===== config.mk =====
export PLATFORM = asap7
export DESIGN_NAME = sample_team_proj_core
export DESIGN_NICKNAME = d
export VERILOG_FILES = /design/src/rtl/sample_team_proj_core.sv
export SDC_FILE = /design/constraint.sdc
export NUM_CORES = 1
export LEC_CHECK = 0
export BUFFER_PORTS_ARGS = -buffer_cell BUFx2_ASAP7_75t_R
export CAP_MARGIN = 15
export CORE_MARGIN = 3
export CORE_UTILIZATION = 53
export CORNER = BC
export DETAILED_ROUTE_END_ITERATION = 8
export GPL_ROUTABILITY_DRIVEN = 0
export PLACE_DENSITY = 0.78
export RECOVER_POWER = 50
export SLEW_MARGIN = 25
export SYNTH_ARGS = -nofsm -noshare
export SYNTH_HDL_FRONTEND = slang
export SYNTH_SLANG_ARGS = --single-unit

===== constraint.sdc =====
# times in ps, capacitances in fF
create_clock -name clk -period 260 [get_ports clk]
set_input_delay 39 -clock clk [delete_from_list [all_inputs] [get_ports clk]]
set_output_delay 39 -clock clk [all_outputs]
set_load 5 [all_outputs]

===== src/rtl/sample_team_proj_core.sv =====
// Walking one-hot GPIO sequencer: advances one bit every prescaler milliseconds,
// pauses on stop, and pulses done when the pattern wraps from the top bit back to bit 0.
module sample_team_proj_core #(
  parameter int unsigned CLK_PER_MS = 10000,
  parameter int unsigned NGPIO      = 34
) (
  input  logic             clk,
  input  logic             nrst,
  input  logic             en,
  input  logic             stop,
  input  logic [13:0]      prescaler,
  output logic [NGPIO-1:0] gpio,
  output logic             done,
  output logic             busy
);

  localparam int unsigned PW = 14;
  localparam int unsigned CW = (CLK_PER_MS > 1) ? $clog2(CLK_PER_MS) : 1;
  localparam logic [CW-1:0] CYC_LAST = CW'(CLK_PER_MS - 1);

  typedef enum logic [1:0] {
    S_IDLE  = 2'd0,
    S_RUN   = 2'd1,
    S_PAUSE = 2'd2
  } state_e;

  state_e           r_state;
  state_e           w_state_nxt;
  logic [CW-1:0]    r_cyc;
  logic [CW-1:0]    w_cyc_nxt;
  logic [PW-1:0]    r_ms;
  logic [PW-1:0]    w_ms_nxt;
  logic [PW-1:0]    r_period;
  logic [PW-1:0]    w_period_nxt;
  logic [NGPIO-1:0] r_gpio;
  logic [NGPIO-1:0] w_gpio_nxt;
  logic             r_done;
  logic             w_done_nxt;
  logic             r_busy;
  logic             w_busy_nxt;

  logic w_active;
  logic w_count;
  logic w_wrap;
  logic w_step;
  logic w_pre_zero;

  // Counting happens only on enabled, un-stopped edges, so paused cycles are the only ones lost.
  assign w_active   = (r_state != S_IDLE);
  assign w_count    = w_active && en && !stop;
  assign w_wrap     = (r_cyc == CYC_LAST);
  assign w_step     = w_count && w_wrap && (r_ms == (r_period - PW'(1)));
  assign w_pre_zero = (prescaler == '0);

  always_ff @(posedge clk or negedge nrst) begin
    if (!nrst) begin
      r_state <= S_IDLE;
    end else begin
      r_state <= w_state_nxt;
    end
  end

  // Next state: en=0 wins over stop and over a due step.
  always_comb begin
    w_state_nxt = r_state;
    case (r_state)
      S_IDLE: begin
        if (en && !w_pre_zero) w_state_nxt = S_RUN;
      end
      S_RUN: begin
        if (!en)                     w_state_nxt = S_IDLE;
        else if (stop)               w_state_nxt = S_PAUSE;
        else if (w_step && w_pre_zero) w_state_nxt = S_IDLE;
      end
      S_PAUSE: begin
        if (!en) begin
          w_state_nxt = S_IDLE;
        end else if (!stop) begin
          w_state_nxt = (w_step && w_pre_zero) ? S_IDLE : S_RUN;
        end
      end
      default: w_state_nxt = S_IDLE;
    endcase
  end

  // Next datapath values; a step relatches prescaler so changes apply from the next bit on.
  always_comb begin
    w_cyc_nxt    = r_cyc;
    w_ms_nxt     = r_ms;
    w_period_nxt = r_period;
    w_gpio_nxt   = r_gpio;
    w_done_nxt   = 1'b0;
    if (r_state == S_IDLE) begin
      w_cyc_nxt    = '0;
      w_ms_nxt     = '0;
      w_period_nxt = '0;
      w_gpio_nxt   = '0;
      if (en && !w_pre_zero) begin
        w_gpio_nxt   = NGPIO'(1);
        w_period_nxt = prescaler;
      end
    end else if (!en) begin
      w_cyc_nxt    = '0;
      w_ms_nxt     = '0;
      w_period_nxt = '0;
      w_gpio_nxt   = '0;
    end else if (w_count) begin
      if (!w_wrap) begin
        w_cyc_nxt = r_cyc + CW'(1);
      end else begin
        w_cyc_nxt = '0;
        if (!w_step) begin
          w_ms_nxt = r_ms + PW'(1);
        end else begin
          w_ms_nxt     = '0;
          w_period_nxt = prescaler;
          if (w_pre_zero) begin
            w_gpio_nxt = '0;
          end else begin
            w_gpio_nxt = {r_gpio[NGPIO-2:0], r_gpio[NGPIO-1]};
            w_done_nxt = r_gpio[NGPIO-1];
          end
        end
      end
    end
    w_busy_nxt = (w_state_nxt != S_IDLE);
  end

  always_ff @(posedge clk or negedge nrst) begin
    if (!nrst) begin
      r_cyc    <= '0;
      r_ms     <= '0;
      r_period <= '0;
      r_gpio   <= '0;
      r_done   <= 1'b0;
      r_busy   <= 1'b0;
    end else begin
      r_cyc    <= w_cyc_nxt;
      r_ms     <= w_ms_nxt;
      r_period <= w_period_nxt;
      r_gpio   <= w_gpio_nxt;
      r_done   <= w_done_nxt;
      r_busy   <= w_busy_nxt;
    end
  end

  assign gpio = r_gpio;
  assign done = r_done;
  assign busy = r_busy;

endmodule


==> summary.txt <==
Yosys
  • Synthesized area: just over 60 sq um
  • Mean Syn Cell Area: 0.158 sq um
  • Top cells by area, synth: DFFASRHQNx1 (49%), OAI22x1 (7.7%), OAI21x1 (4.5%)
  • Async S/R FF share, synth: 1.00
  • Ys Warns: 1
  • Synth unique cells: 34
  • Area share of the largest cell type after synthesis: 0.487
  • Seq/Total Area, Yosys: 0.487
  • Prevailing post-synth register cell: DFFASRHQNx1
  • Mapped Cells: 393
  • #FFs+latches synth: 80
  • Post-synth top area cell: DFFASRHQNx1

Clocking
  • CTS root buffer: BUFx4
  • Clock Latency Late Sink: 48 ps
  • Clock transition at path regs: 18 ps
  • CTS tree: done
  • H-tree Lvls: 3
  • Total CTS buffers: 9
  • CTS Sinks: 80
  • Clk buf depth: 2

Critical path
  • Cell family with most CP delay: simple AND/OR/NAND/NOR gates
  • Max stage delay on crit path: between 50 and 60 ps
  • Critical setup path kind: reg2reg
  • Worst Path Required: between 200 and 300 ps
  • Register-to-Register Path Depth: 8
  • CP max FO: 12
  • Stages on worst setup path: 8
  • Cell repeated most along the worst path: AND5x2
  • Worst Path Buf+Inv: 1
  • Critical Path End Type: flip-flop
  • Critical path arrival: 296 ps
  • Worst path slowest cell: DFFASRHQNx1
  • Crit path launch type: flip-flop
  • Crit-path cells: AND4x2 -> XNOR2x1 -> AND5x2 -> OA211x2 -> AND5x2 -> NOR2x2 -> BUFx6f -> OAI21x1

Global routing
  • GRT busiest layer: M2
  • Total GRT Usage: 0.0523
  • M2 Track Usage GR: 0.125
  • First-pass GRT wire length: 1980 um
  • Grt total ovfl: 0
  • M4 usage: 0.0175
  • Grt M3 use: 0.0962
  • Largest net degree at the start of global routing: 35
  • Vias in the first global route: 3954

STA
  • Period utilization: 1.01
  • Fin crit period: 262 ps
  • Total negative slack: -6.11 ps
  • Fmax: 3.82 GHz
  • Final setup viols: 5
  • RSZ-0062 raised after global routing: yes
  • Final Skew: 3.33 ps
  • Rel. slew slack: 0.642
  • Fin. max-slew vios: 0
  • Worst slew pin tran: 115 ps
  • Fin worst setup slack: -1.72 ps
  • Final Hold Viols: 0

Detailed routing
  • Drt pass-1 iters: 4
  • Post-DR vias/cell: roughly 6.7
  • Wire per inst: between 1.5 and 2 um
  • Drt total wl: roughly 1200 um
  • Iteration-0 DRC Markers: 156
  • Via count: about 4300
  • Final ANT Viol Nets: 0
  • DRC: 0

Run status
  • Violations in the final reports: negative setup slack
  • Outcome: finished with violations

Die
  • Die height: between 15 and 20 um
  • Rows: 39
  • Core ar.: 114 sq um
  • Initial core utilization: 0.548
  • Chip Width: 16.8 um
  • I/O pin cnt: 54
  • Die Area: 284 sq um

Pwr
  • Pwr Density: 12200 mW/mm^2
  • Tot Pwr: 927 uW
  • Total leakage power: 37.3 nW
  • VDD IR-drop max: 5.41 mV

Placement
  • DP HPWL: 962 um
  • Post-DP Area: 73.8 sq um
  • Port Buf Inserts: 53
  • DP Worst Slack: 1.20 ps

Cells and area
  • Most frequent cells in the layout: DFFASRHQNx1 (80), TIEHIx1 (80), BUFx2 (57)
  • Ratio of cells with drive above 1 in the final layout: 0.312
  • Fin util: 0.669
  • Nets: roughly 580
  • Area Overhead vs Synth: 22.2%
  • ANT cells: 0
  • Fin area: approximately 76 sq um

Hold path
  • Worst hold path type: in2async

Flow run
  • Max cap viols: 0
## flip-flops by register name, indices dropped and copies added, names as in the netlist
register and flops:
done 1, busy 1, r_state 2, r_ms 14, gpio 34, r_cyc 14, r_period 14
## Yosys cell counts (all sizes together) (11+ instances only)
cell        n
AND2       11
AND3       25
BUF        18
DFFASRHQN  80
INV        52
NAND2      27
OAI21      24
OAI22      33
OR3        22
OR4        11
XNOR2      14
XOR2       12
## cell type report
class                   instances  area [sq um]
multi-input cells             242          27.7
flip-flops and latches         80          30.3
well taps                      78          2.27
repair buffers                 95          8.02
clock inverters                 2         0.204
inverters                      52          2.27
tie cells                      80          3.50
fillers                       613          37.6
clock buffers                  14          1.81
## logic make-up (layout without fill, tap and decap cells)
logic type	Yosys count	count (layout)	share of synthesized area
AO/OA/AOI/OAI	84	84	0.170
other	1	80	0.000702
XOR/XNOR	26	26	0.0672
buffers and inverters	70	163	0.0688
flip-flops	80	80	0.487
AND/OR/NAND/NOR	132	132	0.206
## power by group
group / internal, mW / switching [mW] / total, mW
Clock: 0.180 / 0.164 / 0.344
Sequential: 0.300 / 0.0205 / 0.320
Combinational: 0.118 / 0.145 / 0.263
Total: 0.598 / 0.329 / 0.927
## stage by stage
stage          hold WS (ps)  cells
6_report               1.18    643
5_1_grt                3.12    643
4_1_cts                4.26    639
3_5_place_dp           41.7    623
3_3_place_gp           41.2    623
2_1_floorplan          22.1    472
## final timing paths
path,start,end,slack (ps)
min in group clk,prescaler[12],r_period[12],6
hold / removal,nrst,gpio[9],1
setup / recovery,r_period[1],r_period[5],-2
hold reg to reg,gpio[21],gpio[22],42
setup reg to reg,r_period[1],r_period[5],-2
max in group asynchronous,nrst,r_ms[2],168
## what timing repair did
action	4_1_cts	5_1_grt
pin swaps	1	0
cloned	0	1
resized for setup	0	1
setup endpoints to repair	1	33
hold buffers	0	0
setup buffers	0	3
## per-layer routing
metal	share of wire	up-vias	wire length (um)
M6	0	0	0
M2	0.39	2398	476
M1	-	1605	-
M5	0.038	0	47
M7	0	-	0
M4	0.095	33	117
M3	0.48	248	587
(Power assumes the default switching activity.)
